==> config.mk <==
export PLATFORM = ihp-sg13g2
export DESIGN_NAME = mux_scan_sel_flat
export DESIGN_NICKNAME = d
export VERILOG_FILES = /design/src/rtl/mux_scan_sel_if.sv /design/src/rtl/mux_scan_sel.sv /design/src/flat_wrapper.sv
export SDC_FILE = /design/constraint.sdc
export NUM_CORES = 1
export LEC_CHECK = 0
export ABC_CLOCK_PERIOD_IN_PS = 3700
export BUFFER_PORTS_ARGS = -buffer_cell sg13g2_buf_2
export CORE_ASPECT_RATIO = 1.25
export CORE_MARGIN = 20
export CORE_UTILIZATION = 40
export CTS_CLUSTER_SIZE = 4
export DETAILED_ROUTE_END_ITERATION = 7
export GPL_ROUTABILITY_DRIVEN = 1
export PLACE_DENSITY = 0.76
export SLEW_MARGIN = 25
export SYNTH_ARGS = -nofsm -noshare
export SYNTH_HDL_FRONTEND = slang
export SYNTH_SLANG_ARGS = --single-unit
==> constraint.sdc <==
create_clock -name clk -period 3.7 [get_ports clk]
set_input_delay 0.185 -clock clk [delete_from_list [all_inputs] [get_ports clk]]
set_output_delay 0.185 -clock clk [all_outputs]
set_load 0.05 [all_outputs]
==> src/rtl/mux_scan_sel_if.sv <==
// Bus bundle for mux_scan_sel: packed channel inputs, control, and the registered lane outputs.
interface mux_scan_sel_if #(
    parameter int unsigned WIDTH    = 1,
    parameter int unsigned CHANNELS = 16,
    parameter int unsigned SEL_W    = 4,
    parameter int unsigned DWELL_W  = 8
);
    logic [CHANNELS*WIDTH-1:0] in;
    logic                      en;
    logic                      mode;
    logic [SEL_W-1:0]          select;
    logic [DWELL_W-1:0]        dwell;
    logic [WIDTH-1:0]          out;
    logic [SEL_W-1:0]          cur_sel;
    logic                      out_valid;
    logic                      wrap;

    modport master (
        output in, en, mode, select, dwell,
        input  out, cur_sel, out_valid, wrap
    );

    modport slave (
        input  in, en, mode, select, dwell,
        output out, cur_sel, out_valid, wrap
    );
endinterface

==> src/rtl/mux_scan_sel.sv <==
// Registered N-channel lane selector with manual select and auto-scan (programmable dwell).
module mux_scan_sel #(
    parameter int unsigned WIDTH    = 1,
    parameter int unsigned CHANNELS = 16,
    parameter int unsigned SEL_W    = 4,
    parameter int unsigned DWELL_W  = 8
) (
    input logic           clk,
    input logic           rst,
    mux_scan_sel_if.slave bus
);

    typedef enum logic [1:0] {StIdle, StManual, StScan} state_e;

    state_e             state_q, state_d;
    logic [SEL_W-1:0]   cur_sel_q, cur_sel_d;
    logic [WIDTH-1:0]   out_q, out_d;
    logic               out_valid_q, out_valid_d;
    logic               wrap_q, wrap_d;
    logic [DWELL_W-1:0] cnt_q, cnt_d;
    logic [WIDTH-1:0]   lane_d;
    logic               sel_ok;
    logic               cur_ok;
    logic               cur_last;

    assign cur_ok   = 32'(cur_sel_q) < CHANNELS;
    assign cur_last = 32'(cur_sel_q) == CHANNELS - 1;

    // State register
    always_ff @(posedge clk or posedge rst) begin
        if (rst) begin
            state_q <= StIdle;
        end else begin
            state_q <= state_d;
        end
    end

    // Next state: every enabled edge follows mode; en low freezes the state
    always_comb begin
        state_d = state_q;
        if (bus.en) begin
            state_d = bus.mode ? StScan : StManual;
        end
    end

    // Datapath next values, chosen by the transition being taken
    always_comb begin
        cur_sel_d = cur_sel_q;
        cnt_d     = cnt_q;
        wrap_d    = 1'b0;
        if (bus.en) begin
            if (state_d == StManual) begin
                cur_sel_d = bus.select;
                cnt_d     = '0;
            end else if (state_q != StScan) begin
                // Entering scan: resume from the manual channel if it names a real lane
                cur_sel_d = cur_ok ? cur_sel_q : '0;
                cnt_d     = '0;
            end else if (cnt_q == bus.dwell) begin
                cnt_d = '0;
                if (cur_last) begin
                    cur_sel_d = '0;
                    wrap_d    = 1'b1;
                end else begin
                    cur_sel_d = cur_sel_q + SEL_W'(1);
                end
            end else begin
                // Wraps modulo 2**DWELL_W if dwell was lowered below the running count
                cnt_d = cnt_q + DWELL_W'(1);
            end
        end
    end

    always_comb begin
        lane_d = '0;
        for (int unsigned k = 0; k < CHANNELS; k++) begin
            if (32'(cur_sel_d) == k) begin
                lane_d = bus.in[k*WIDTH +: WIDTH];
            end
        end
    end

    assign sel_ok = 32'(cur_sel_d) < CHANNELS;

    always_comb begin
        out_d       = out_q;
        out_valid_d = 1'b0;
        if (bus.en) begin
            out_d       = sel_ok ? lane_d : '0;
            out_valid_d = sel_ok;
        end
    end

    always_ff @(posedge clk or posedge rst) begin
        if (rst) begin
            cur_sel_q   <= '0;
            out_q       <= '0;
            out_valid_q <= 1'b0;
            wrap_q      <= 1'b0;
            cnt_q       <= '0;
        end else begin
            cur_sel_q   <= cur_sel_d;
            out_q       <= out_d;
            out_valid_q <= out_valid_d;
            wrap_q      <= wrap_d;
            cnt_q       <= cnt_d;
        end
    end

    assign bus.out       = out_q;
    assign bus.cur_sel   = cur_sel_q;
    assign bus.out_valid = out_valid_q;
    assign bus.wrap      = wrap_q;

endmodule

==> src/flat_wrapper.sv <==
// flat-port wrapper written by rule: the top's interface ports become plain ports
module mux_scan_sel_flat 
#(
    parameter int unsigned WIDTH    = 1,
    parameter int unsigned CHANNELS = 16,
    parameter int unsigned SEL_W    = 4,
    parameter int unsigned DWELL_W  = 8
)
  (clk, rst, bus_in, bus_en, bus_mode, bus_select, bus_dwell, bus_out, bus_cur_sel, bus_out_valid, bus_wrap);
  mux_scan_sel_if #(.WIDTH(WIDTH), .CHANNELS(CHANNELS), .SEL_W(SEL_W), .DWELL_W(DWELL_W)) bus_i ();
  input logic clk;
  input logic rst;
  input wire logic [$bits(bus_i.in)-1:0] bus_in;
  input wire logic [$bits(bus_i.en)-1:0] bus_en;
  input wire logic [$bits(bus_i.mode)-1:0] bus_mode;
  input wire logic [$bits(bus_i.select)-1:0] bus_select;
  input wire logic [$bits(bus_i.dwell)-1:0] bus_dwell;
  output wire logic [$bits(bus_i.out)-1:0] bus_out;
  output wire logic [$bits(bus_i.cur_sel)-1:0] bus_cur_sel;
  output wire logic [$bits(bus_i.out_valid)-1:0] bus_out_valid;
  output wire logic [$bits(bus_i.wrap)-1:0] bus_wrap;
  assign bus_i.in = bus_in;
  assign bus_i.en = bus_en;
  assign bus_i.mode = bus_mode;
  assign bus_i.select = bus_select;
  assign bus_i.dwell = bus_dwell;
  assign bus_out = bus_i.out;
  assign bus_cur_sel = bus_i.cur_sel;
  assign bus_out_valid = bus_i.out_valid;
  assign bus_wrap = bus_i.wrap;
  mux_scan_sel #(.WIDTH(WIDTH), .CHANNELS(CHANNELS), .SEL_W(SEL_W), .DWELL_W(DWELL_W)) u_core (.clk(clk), .rst(rst), .bus(bus_i));
endmodule
After elaboration in Yosys (flattened, before gate mapping)
Index checks and enable logic that the tools add are counted.

storage, ports and cells
  register bits = 17
  bits in latches = 0
  bits in writable memories = 0
  bits in read-only memories = 0
  input port bits = 32
  output and inout bits = 7
  word-level logic and storage cells = 60
  memories = 0

cells by class
  add/subtract/negate cells = 2
  $mul = 0
  div/mod/pow operators = 0
  magnitude comparators = 0
  equal/unequal tests = 19
  shifts and indexed selects = 0
  muxes and demuxes = 32
  bitwise gates (word level) = 0
  reduce and logical (&&, ||, !) cells = 1

operators by type and width
  kind                                                  number
  equality test 4 bit (second input constant)           9
  2-to-1 mux 8 bit                                      3
  2-to-1 mux 1 bit                                      22
  2-to-1 mux 4 bit                                      5
  equality test 4 x 3 -> 1 bit (second input constant)  4
  adder 8 x 1 -> 8 bit (second input constant)          1
  equality test 4 x 2 -> 1 bit (second input constant)  2
  equality test 8 bit                                   1
  adder 4 x 1 -> 4 bit (second input constant)          1
  equality test 4 x 1 -> 1 bit (second input constant)  1
  zero test 4 bit                                       1
  2-to-1 mux 2 bit                                      2
  equality test 2 x 1 -> 1 bit (second input constant)  1
  != test 2 bit (second input constant)                 1

Longest topological paths before layout
Gate-level depths: netlist of run 1.

  depth after elaboration = 23
  mapped depth = 11
  depth with buffers taken out = 9

Worst setup path before layout of run 1
OpenSTA, ideal clock, no wires.

  path kind = register to register
  start = register u_core.cnt_q[4]
  end = register u_core.out_q (netlist: u_core.bus.out)
  data arrival time = 1409 ps
  data required time = 3573 ps
  path slack = 2164 ps
  cell stages (with the launch flop) = 10
  path buffers = 0
  clock period less this slack = 1536 ps
  cells stage by stage = dfrbpq_1 -> xor2_1 -> or4_2 -> nor3_2 -> mux2_1 -> a221oi_1 -> nand3b_1 -> nand3_1 -> a21oi_1 -> a22oi_1

on the way
  cells in the longest elaborated chain, start to end = 22
  elaborated cells between the ends (all ways) = 37
  those cells by class = 16 x eq/ne; 20 x mux; 1 x reduce/logical

RTL lines
  element                         RTL line             text
  from (decl)                     mux_scan_sel.sv:20   logic [DWELL_W-1:0] cnt_q, cnt_d;
  from (signal assigned)          mux_scan_sel.sv:106  cnt_q <= cnt_d;
  equality test 8 bit (*)         mux_scan_sel.sv:59   end else if (cnt_q == bus.dwell) begin
  2-to-1 mux 4 bit (*)            mux_scan_sel.sv:59
  2-to-1 mux 4 bit (*)            mux_scan_sel.sv:55   end else if (state_q != StScan) begin
  2-to-1 mux 4 bit (*)            mux_scan_sel.sv:52   if (state_d == StManual) begin
  2-to-1 mux 4 bit (*)            mux_scan_sel.sv:51   if (bus.en) begin
  zero test 4 bit                 mux_scan_sel.sv:77   if (32'(cur_sel_d) == k) begin
  2-to-1 mux 1 bit (15 in a row)  mux_scan_sel.sv:77
  2-to-1 mux 1 bit (*)            mux_scan_sel.sv:77
  to (signal assigned)            mux_scan_sel.sv:103  out_q <= out_d;
  to (decl)                       mux_scan_sel.sv:17   logic [WIDTH-1:0] out_q, out_d;

Mark *: on every way between the ends. The rest lies on a longest branch, timed or not.
A chain may end at the register's enable or synchronous reset.

Worst setup path after layout of run 1
Ends and elaborated chain as after synthesis.

==> run metrics, run 1 <==
outcome finished clean; # Taps 0; critical setup path kind reg -> reg; fill count 275; RePlAce Congestion 0.514; crit start category flop; HP Class in -> async; initial antenna violation count 0; Die Width 103 um; commonest non-fill, non-tap cell in the layout buf_2; post-layout util 50.9%; tightest hold margin 213 ps; YS warnings 1; Comb power frac 19.8%; Core Region 4750 um2; IO Port Bufs 38; Via density 5.89; switching share of power 22.6%; post-synth top area share 41.4%; Reg power frac 59.3%; post-CTS resize count 0; Synth area leader dfrbpq_1; vias in the first global route 1031; H-tree depth 2; max-cap viol count 0; fmax 0.566 GHz; Yosys cell types 30; clock latency on the worst-skew pair 190 ps; synthesis-stage register bit count 17; Switch Pwr 0.104 mW; DRT antenna net count 0; Req. time, crit path 3760 ps; most frequent cells in the layout 38 x buf_2, 17 x dfrbpq_1, 13 x nor2_1; Ports 39; All-Layer GR Usage 5.01%; TritonCTS Buffers 5; Tot Pwr 0.459 mW; CTS max path bufs 2; CTS Sinks 17; drt pass-1 iters 4; Die H 119 um; vias 996; Max-slew headroom 84.5%; maximum vdd drop 0.00103 V; Worst-path clk slew 40 ps; Starting DRT DRC Count 40; mean area per synthesized cell 16.4 um2; CTS Root Cell buf_4; Int Power 0.355 mW; skew final 5.73 ps; Tightest Pin Transition 388 ps; PD cells 190 nW/um2; multi-input logic area 1080 um2; Placed Instances 161; post-DP HPWL 3460 um; RSZ-0062 raised after global routing no; full die area 12300 um2; Fin. Hold Viols 0; P_leak 157 nW; cts hold-fix bufs 0; setup violators final 0; setup bufs post-CTS 0; design area 2420 um2; Final WS setup 1930 ps; per-cell routed wire length 24.9 um; Mapped Cells 123; final worst-path cycle share 47.7%; Synth area leaders dfrbpq_1 41%, xor2_1 8.6%, nor2_1 4.7%; syn nets 155; area delta synth->final 20.2%; post-synthesis sequential area ratio 41.4%; Arrival @ worst endpoint 1830 ps; site row count 20; Initial Util 42.4%; Worst Setup End Kind flop; WL final 4200 um; mapped cell area 2010 um2; CTS tree done; layout cell share with drive strength beyond 1 27.8%; fin nets 200; max-fanout violation count 0; Fin Setup TNS 0 ps; antenna cell count 0; drt drc 0; Clock power frac 20.9%; Placed Area 2330 um2; pre-CTS setup slack 1960 ps; flop2flop setup slack 1930 ps; global-route wire length before repair 6540 um; largest net degree at the start of global routing 9; Pins Over Slew Limit 0; Period minus WS final 1770 ps; Finished Layout Cells 169; gr ovfl total 0; Sequential Area 833 um2; critical-path maximum fanout 8
==> routing by layer <==
metal,track usage [%],wire (um),up-vias
Metal1,-,-,531
Metal2,14.0,2440,447
Metal3,7.02,1660,18
Metal4,0,105,0
Metal5,0,0,-
==> final cells by class <==
type,instances,share of cell area (%)
multi-input combinational,93,44.5
sequential,17,34.4
timing repair buffer,42,15.4
clock buffer,5,3.00
inverter,9,2.02
clock inverter,3,0.675
==> sequential cells by signal, summed over array words and instances (netlist names) <==
signal                count
u_core.bus.wrap           1
u_core.bus.out            1
u_core.bus.cur_sel        4
u_core.bus.out_valid      1
u_core.cnt_q              8
u_core.state_q            2
==> worst paths after layout <==
check | from | end | depth (start not counted)
max | u_core.cnt_q[4]$_DFFE_PP0P_ | u_core.bus.out$_DFFE_PP0P_ | 9
min | rst | u_core.cnt_q[1]$_DFFE_PP0P_ | 2
max reg2reg | u_core.cnt_q[4]$_DFFE_PP0P_ | u_core.bus.out$_DFFE_PP0P_ | 9
min reg2reg | u_core.bus.out$_DFFE_PP0P_ | u_core.bus.out$_DFFE_PP0P_ | 2
max in group asynchronous | rst | u_core.state_q[1]$_DFF_PP0_ | 3
min in group clk | bus_select[1] | u_core.bus.cur_sel[1]$_DFF_PP0_ | 4
==> cells in the mapped netlist <==
cell,count
and4_1,2
or4_1,2
dfrbpq_1,17
buf_4,1
nor3_1,1
mux4_1,2
nand3b_1,1
buf_8,1
nor3_2,1
mux2_1,2
a21o_1,3
or4_2,1
a22oi_1,2
nand4_1,4
inv_1,9
xor2_1,12
xnor2_1,4
and3_1,1
nor2_1,13
buf_2,2
nor4_2,2
and2_1,5
or3_1,1
a21oi_1,4
o21ai_1,5
nand3_1,4
a221oi_1,3
nor2b_1,4
nand2_1,10
nand2b_1,4
==> critical path: stages (launching register included) <==
cell and delay, ps:
dfrbpq_1 230, xor2_1 140, nor4_2 270, a21o_1 170, and4_1 290, mux4_1 280, nand3b_1 50, nand3_1 90
a21oi_1 80, a22oi_1 50
==> logic make-up (layout without fill, tap and decap cells) <==
logic type	count (synthesis)	after routing	share of synthesized area [%]
XOR/XNOR	16	16	11.5
multiplexers	4	4	5.59
AO/OA/AOI/OAI	17	17	9.19
flip-flops	17	17	41.4
AND/OR/NAND/NOR	56	56	27.1
buffers and inverters	13	59	5.23
==> power groups by stage <==
stage	combinational (mW)	sequential (mW)	clock (mW)
2_1_floorplan	0.0516	0.288	0
3_3_place_gp	0.0892	0.275	0
3_5_place_dp	0.0912	0.275	0
4_1_cts	0.0914	0.272	0.0988
5_1_grt	0.0989	0.273	0.106
6_report	0.0908	0.272	0.0959
(Power assumes the default switching activity.)
==> run 2: changes to the inputs <==
--- a/config.mk
+++ b/config.mk
@@ -5,7 +5,7 @@
 export SDC_FILE = /design/constraint.sdc
 export NUM_CORES = 1
 export LEC_CHECK = 0
-export ABC_CLOCK_PERIOD_IN_PS = 3700
+export ABC_CLOCK_PERIOD_IN_PS = 1570
 export BUFFER_PORTS_ARGS = -buffer_cell sg13g2_buf_2
 export CORE_ASPECT_RATIO = 1.25
 export CORE_MARGIN = 20
@@ -13,7 +13,7 @@
 export CTS_CLUSTER_SIZE = 4
 export DETAILED_ROUTE_END_ITERATION = 7
 export GPL_ROUTABILITY_DRIVEN = 1
-export PLACE_DENSITY = 0.76
+export PLACE_DENSITY = 0.78
 export SLEW_MARGIN = 25
 export SYNTH_ARGS = -nofsm -noshare
 export SYNTH_HDL_FRONTEND = slang
==> constraint.sdc (replaced) <==
create_clock -name clk -period 1.57 [get_ports clk]
set_input_delay 0.0785 -clock clk [delete_from_list [all_inputs] [get_ports clk]]
set_output_delay 0.0785 -clock clk [all_outputs]
set_load 0.05 [all_outputs]
==> run 2 against run 1 <==
Final cell count is 12% higher. Clock skew fell by 3.0 ps. Critical path type unchanged. Sequential power increased by 140%. Critical endpoint unchanged. Sequential share of layout area shrank 2.0 points. Worst setup slack lost 1900 ps. Design area is 7.2% higher. Die area did not move. First-iteration DRC count is the same. The run now ends with negative setup slack unresolved. Total power up 140%. Clock-buffer cell count stayed put.
==> run metrics, run 2 (same netlist as run 1, synthesis figures left out) <==
outcome complete, but fails checks (was finished clean); failing checks negative setup slack; per-cell routed wire length 23.8 um (was 24.9 um); Comb power frac 21.7% (was 19.8%); RSZ-0062 raised after global routing yes (was no); # Taps 0 (unchanged); multi-input logic area 1080 um2 (about the same); pre-CTS setup slack -65.3 ps (was 1960 ps); IO Port Bufs 38 (unchanged); Crit path depth 12 (was 9); vias in the first global route 1118 (was 1031); full die area 12300 um2 (unchanged); final worst-path cycle share 101% (was 47.7%); All-Layer GR Usage 5.24% (was 5.01%); critical-path maximum fanout 8 (unchanged); initial antenna violation count 0 (unchanged); crit start category flop (unchanged); skew final 2.69 ps (was 5.73 ps); DRT antenna net count 0 (unchanged); layout cell share with drive strength beyond 1 30.5% (was 27.8%); R2R depth 12 (was 9); Die Width 103 um (unchanged); largest net degree at the start of global routing 9 (unchanged); slowest CP cell dfrbpq_2 (was and4_1); worst path buffer plus inverter count 3 (was 0); Routed Metal3 length 1750 um (was 1660 um); Initial Util 42.4% (unchanged); H-tree depth 2 (unchanged); drt drc 0 (unchanged); critical setup path kind reg -> reg (unchanged); cts hold-fix bufs 0 (unchanged); Critical Path Most Common Cell buf_2; Clock power frac 20.4% (was 20.9%); routed wl Metal4 294 um (was 105 um); P_leak 147 nW (was 157 nW); setup violators final 1 (was 0); Biggest register u_core.cnt_q (unchanged); Max-slew headroom 86.9% (was 84.5%); drt pass-1 iters 5 (was 4); site row count 20 (unchanged); CP top delay family buffers and inverters (was simple AND/OR/NAND/NOR gates); max-fanout violation count 0 (unchanged); Core Region 4750 um2 (unchanged); Ports 39 (unchanged); Sequential Area 840 um2 (was 833 um2); gr ovfl total 0 (unchanged); flop2flop setup slack -10 ps (was 1930 ps); post-DP HPWL 3710 um (was 3460 um); max reg flops 8 (unchanged); Pins Over Slew Limit 0 (unchanged); Worst-path clk slew 40 ps (about the same); Arrival @ worst endpoint 1640 ps (was 1830 ps); DRT Metal2 WL 2480 um (was 2440 um); vias 1102 (was 996); switching share of power 23.1% (was 22.6%); worst r2r src u_core.cnt_q[0]$_DFFE_PP0P_ (was u_core.cnt_q[4]$_DFFE_PP0P_); fin nets 221 (was 200); Period minus WS final 1580 ps (was 1770 ps); PD cells 428 nW/um2 (was 190 nW/um2); RePlAce Congestion 0.507 (was 0.514); fill count 279 (was 275); Via density 5.80 (was 5.89); Final WS setup -13.4 ps (was 1930 ps); worst path cell trace xor2_1, nor4_2, buf_2, buf_1, and4_1, a221oi_1, buf_2, mux2_1, nand2_2, o21ai_1, a21oi_1, a22oi_1 (was xor2_1, nor4_2, a21o_1, and4_1, mux4_1, nand3b_1, nand3_1, a21oi_1, a22oi_1); Switch Pwr 0.257 mW (was 0.104 mW); Reg power frac 57.9% (was 59.3%); uppermost layer routed Metal4 (unchanged); Die H 119 um (unchanged); Tot Pwr 1.11 mW (was 0.459 mW); HP Class in -> reg (was in -> async); crit-path max cell delay 190 ps (was 290 ps); Int Power 0.853 mW (was 0.355 mW); Worst Setup SP u_core.cnt_q[0]$_DFFE_PP0P_ (was u_core.cnt_q[4]$_DFFE_PP0P_); fmax 0.632 GHz (was 0.566 GHz); Tightest Pin Transition 328 ps (was 388 ps); critical path capture point u_core.bus.out$_DFFE_PP0P_ (unchanged); Fin. Hold Viols 0 (unchanged); Fin Setup TNS -13.4 ps (was 0 ps); antenna cell count 0 (unchanged); Req. time, crit path 1630 ps (was 3760 ps); area delta synth->final 28.8% (was 20.2%); TritonCTS Buffers 5 (unchanged); CTS tree done (unchanged); commonest non-fill, non-tap cell in the layout buf_2 (unchanged); CTS max path bufs 2 (unchanged); CTS Root Cell buf_4 (unchanged); CTS Sinks 17 (unchanged); global-route wire length before repair 6920 um (was 6540 um); clock latency on the worst-skew pair 180 ps (was 190 ps); capturing point of the worst reg2reg path u_core.bus.out$_DFFE_PP0P_ (unchanged); Starting DRT DRC Count 40 (unchanged); most frequent cells in the layout 43 x buf_2, 20 x buf_1, 13 x nor2_1, 13 x dfrbpq_1 (was 38 x buf_2, 17 x dfrbpq_1, 13 x nor2_1); max-cap viol count 0 (unchanged); WL final 4520 um (was 4200 um); Worst Setup End Kind flop (unchanged); tightest hold margin 38.6 ps (was 213 ps); maximum vdd drop 0.00399 V (was 0.00103 V)
[run 2: changes by cell type in the layout (fill, tap and decap cells not counted), sizes merged]
cell  previous run  this run
buf             47        68
[run 2: worst min-delay path by stage]
stage,start,to,slack (ps),cells past startpoint
CTS,bus_en,u_core.bus.out_valid$_DFF_PP0_,30,1
floorplan,bus_en,u_core.bus.out_valid$_DFF_PP0_,110,0
global placement,bus_en,u_core.bus.out_valid$_DFF_PP0_,230,1
finish,bus_en,u_core.bus.out_valid$_DFF_PP0_,40,1
global route,bus_en,u_core.bus.out_valid$_DFF_PP0_,30,1
detailed placement,bus_en,u_core.bus.out_valid$_DFF_PP0_,230,1
[run 2: worst register-to-register path: stages, from the launching register on]
cell and delay (ps):
dfrbpq_2 190, xor2_1 110, nor4_2 150, buf_2 130, buf_1 80, and4_1 140
a221oi_1 90, buf_2 140, mux2_1 150, nand2_2 50, o21ai_1 60, a21oi_1 90
a22oi_1 70
[run 2: cell type report]
type | count | area share, %
clock buffers | 5 | 2.80
clock inverters | 3 | 0.629
inverters | 9 | 1.89
multi-input cells | 93 | 41.7
flip-flops and latches | 17 | 32.4
repair buffers | 63 | 20.6
[run 2: metrics by stage]
step	std cells	utilization [%]	area [um2]
floorplan	123	-	2010
global placement	175	51.3	2440
detailed placement	175	51.3	2440
CTS	189	54.2	2570
global route	190	54.6	2590
finish	190	54.6	2590
[run 2: what timing repair did]
action / in CTS / in global routing
pin swaps: 2 / 11
setup buffers: 6 / 1
gates resized for setup: 1 / 6
setup endpoints to repair: 1 / 1
endpoints found under the hold margin: 0 / 0
[run 2: power by group through the flow]
stage / combinational, mW / sequential, mW / clock [mW]
2_1_floorplan: 0.122 / 0.680 / 0
3_3_place_gp: 0.224 / 0.645 / 0
3_5_place_dp: 0.230 / 0.646 / 0
4_1_cts: 0.236 / 0.640 / 0.232
5_1_grt: 0.259 / 0.644 / 0.251
6_report: 0.240 / 0.642 / 0.226
[run 2: routing by layer]
metal	vias up	GRT usage [%]
Metal1	574	-
Metal2	492	14.2
Metal3	36	7.17
Metal4	0	0.724
Metal5	-	0
==> run 3: changes to the inputs <==
--- a/config.mk
+++ b/config.mk
@@ -12,8 +12,8 @@
 export CORE_UTILIZATION = 40
 export CTS_CLUSTER_SIZE = 4
 export DETAILED_ROUTE_END_ITERATION = 7
-export GPL_ROUTABILITY_DRIVEN = 1
-export PLACE_DENSITY = 0.78
+export GPL_ROUTABILITY_DRIVEN = 0
+export PLACE_DENSITY = 0.69
 export SLEW_MARGIN = 25
 export SYNTH_ARGS = -nofsm -noshare
 export SYNTH_HDL_FRONTEND = slang
==> run 3 against run 2 <==
The flow still finishes with violations (negative setup slack). Final cell count is 1.6% higher. Register-to-register slack lost 40 ps. Worst hold slack better by 76 ps. Flip-flop and latch count unchanged. Combinational power hardly changed. Sequential power hardly changed. Non-clock buffer count grew 3. Clock power is essentially flat. Wire length is 1.2% higher. Clock skew down 0.96 ps. Critical endpoint unchanged.
==> run metrics, run 3 (same netlist as run 1, synthesis figures left out) <==
final worst-path cycle share 103% (was 101%); area delta synth->final 29.6% (was 28.8%); routed wl Metal4 131 um (was 294 um); clock latency on the worst-skew pair 190 ps (was 180 ps); H-tree depth 2 (unchanged); PD cells 426 nW/um2 (was 428 nW/um2); Core Region 4750 um2 (unchanged); drt drc 0 (unchanged); IO Port Bufs 38 (unchanged); P_leak 145 nW (was 147 nW); vias 1075 (was 1102); full die area 12300 um2 (unchanged); RSZ-0062 raised after global routing yes (unchanged); WL final 4580 um (was 4520 um); Final WS setup -48.5 ps (was -13.4 ps); DRT antenna net count 0 (unchanged); post-DP HPWL 3680 um (was 3710 um); Starting DRT DRC Count 54 (was 40); CTS max path bufs 2 (unchanged); HP Class in -> async (was in -> reg); commonest non-fill, non-tap cell in the layout buf_2 (unchanged); layout cell share with drive strength beyond 1 27.5% (was 30.5%); gr ovfl total 0 (unchanged); All-Layer GR Usage 5.38% (was 5.24%); crit start category flop (unchanged); critical-path maximum fanout 5 (was 8); maximum vdd drop 0.00715 V (was 0.00399 V); Worst-path clk slew 40 ps (about the same); Via density 5.57 (was 5.80); setup violators final 1 (unchanged); skew final 1.73 ps (was 2.69 ps); Routed Metal3 length 1600 um (was 1750 um); # Taps 0 (unchanged); post-layout util 54.9% (was 54.6%); CTS Root Cell buf_4 (unchanged); Initial Util 42.4% (unchanged); max reg flops 8 (unchanged); initial antenna violation count 0 (unchanged); Tightest Pin Transition 318 ps (was 328 ps); outcome complete, but fails checks (unchanged); Worst Setup End Kind flop (unchanged); DRT Metal2 WL 2840 um (was 2480 um); Fin Setup TNS -48.5 ps (was -13.4 ps); Pins Over Slew Limit 0 (unchanged); Period minus WS final 1620 ps (was 1580 ps); fill count 288 (was 279); cts hold-fix bufs 0 (unchanged); critical setup path kind reg -> reg (unchanged); CTS Sinks 17 (unchanged); max-cap viol count 0 (unchanged); TritonCTS Buffers 5 (unchanged); antenna cell count 0 (unchanged); Die H 119 um (unchanged); largest net degree at the start of global routing 9 (unchanged); Req. time, crit path 1630 ps (about the same); CTS tree done (unchanged); per-cell routed wire length 23.7 um (was 23.8 um); Max-slew headroom 87.3% (was 86.9%); failing checks negative setup slack (unchanged); fmax 0.618 GHz (was 0.632 GHz); Fin. Hold Viols 0 (unchanged); pre-CTS setup slack -67.0 ps (was -65.3 ps); Die Width 103 um (unchanged); drt pass-1 iters 4 (was 5); global-route wire length before repair 7220 um (was 6920 um); max-fanout violation count 0 (unchanged); Arrival @ worst endpoint 1680 ps (was 1640 ps); Biggest register u_core.cnt_q (unchanged); Ports 39 (unchanged); vias in the first global route 1094 (was 1118); site row count 20 (unchanged); most frequent cells in the layout 41 x buf_2, 24 x buf_1, 16 x dfrbpq_1 (was 43 x buf_2, 20 x buf_1, 13 x nor2_1, 13 x dfrbpq_1); fin nets 224 (was 221)
## run 3: changes by cell type in the layout (fill, tap and decap cells not counted)
cell      previous run  this run
buf_1               20        24
buf_4                5         6
buf_2               43        41
nand2_2              1         0
dfrbpq_2             4         1
dfrbpq_1            13        16
nand2_1              9        10
## run 3: what timing repair did
action,CTS,global route
setup endpoints to repair,1,1
setup buffers,9,0
resized for setup,3,0
pin swaps,3,3
## run 3: worst paths after layout
path,endpoint,cells past startpoint,slack [ps],startpoint
setup / recovery,u_core.bus.out$_DFFE_PP0P_,10,-50,u_core.cnt_q[5]$_DFFE_PP0P_
hold / removal,u_core.cnt_q[2]$_DFFE_PP0P_,2,110,rst
setup reg to reg,u_core.bus.out$_DFFE_PP0P_,10,-50,u_core.cnt_q[5]$_DFFE_PP0P_
hold reg to reg,u_core.bus.out$_DFFE_PP0P_,2,320,u_core.bus.out$_DFFE_PP0P_
max in group asynchronous,u_core.state_q[1]$_DFF_PP0_,3,1150,rst
min in group clk,u_core.bus.out$_DFFE_PP0P_,4,170,bus_en
## run 3: report_power, final
group,internal (mW),switching [mW]
Clock,0.123,0.107
Combinational,0.110,0.132
Sequential,0.621,0.0193
Total,0.854,0.258
## run 3: per-layer routing
metal   up-vias  GRT usage (%)  part of all wire (%)
Metal1      580              -                     -
Metal2      470           16.3                    62
Metal3       25           6.64                    35
Metal4        0              0                   2.9
Metal5        -              0                     0
## run 3: layout make-up
| type | count | area (um2) | share of cell area (%) |
|---|---|---|---|
| multi-input combinational | 93 | 1080 | 41.3 |
| sequential | 17 | 835 | 32.0 |
| timing repair buffer | 66 | 561 | 21.5 |
| clock buffer | 5 | 72.6 | 2.78 |
| inverter | 9 | 49.0 | 1.88 |
| clock inverter | 3 | 16.3 | 0.625 |
## run 3: stage by stage
stage               area, um2  power (mW)  std cells  hold slack [ps]
global route             2610        1.16        193              120
floorplan                2010       0.801        123              111
finish                   2610        1.11        193              115
CTS                      2610        1.12        193              110
detailed placement       2450       0.879        176              304
global placement         2450       0.873        176              295
## run 3: critical path: stages, from the launching register on
cell and delay (ps):
dfrbpq_2 190, xor2_1 120, nor4_2 270, buf_1 130, nand4_1 120, a221oi_1 180
buf_4 140, nand2b_1 60, mux4_1 200, nand2b_1 40, a22oi_1 50
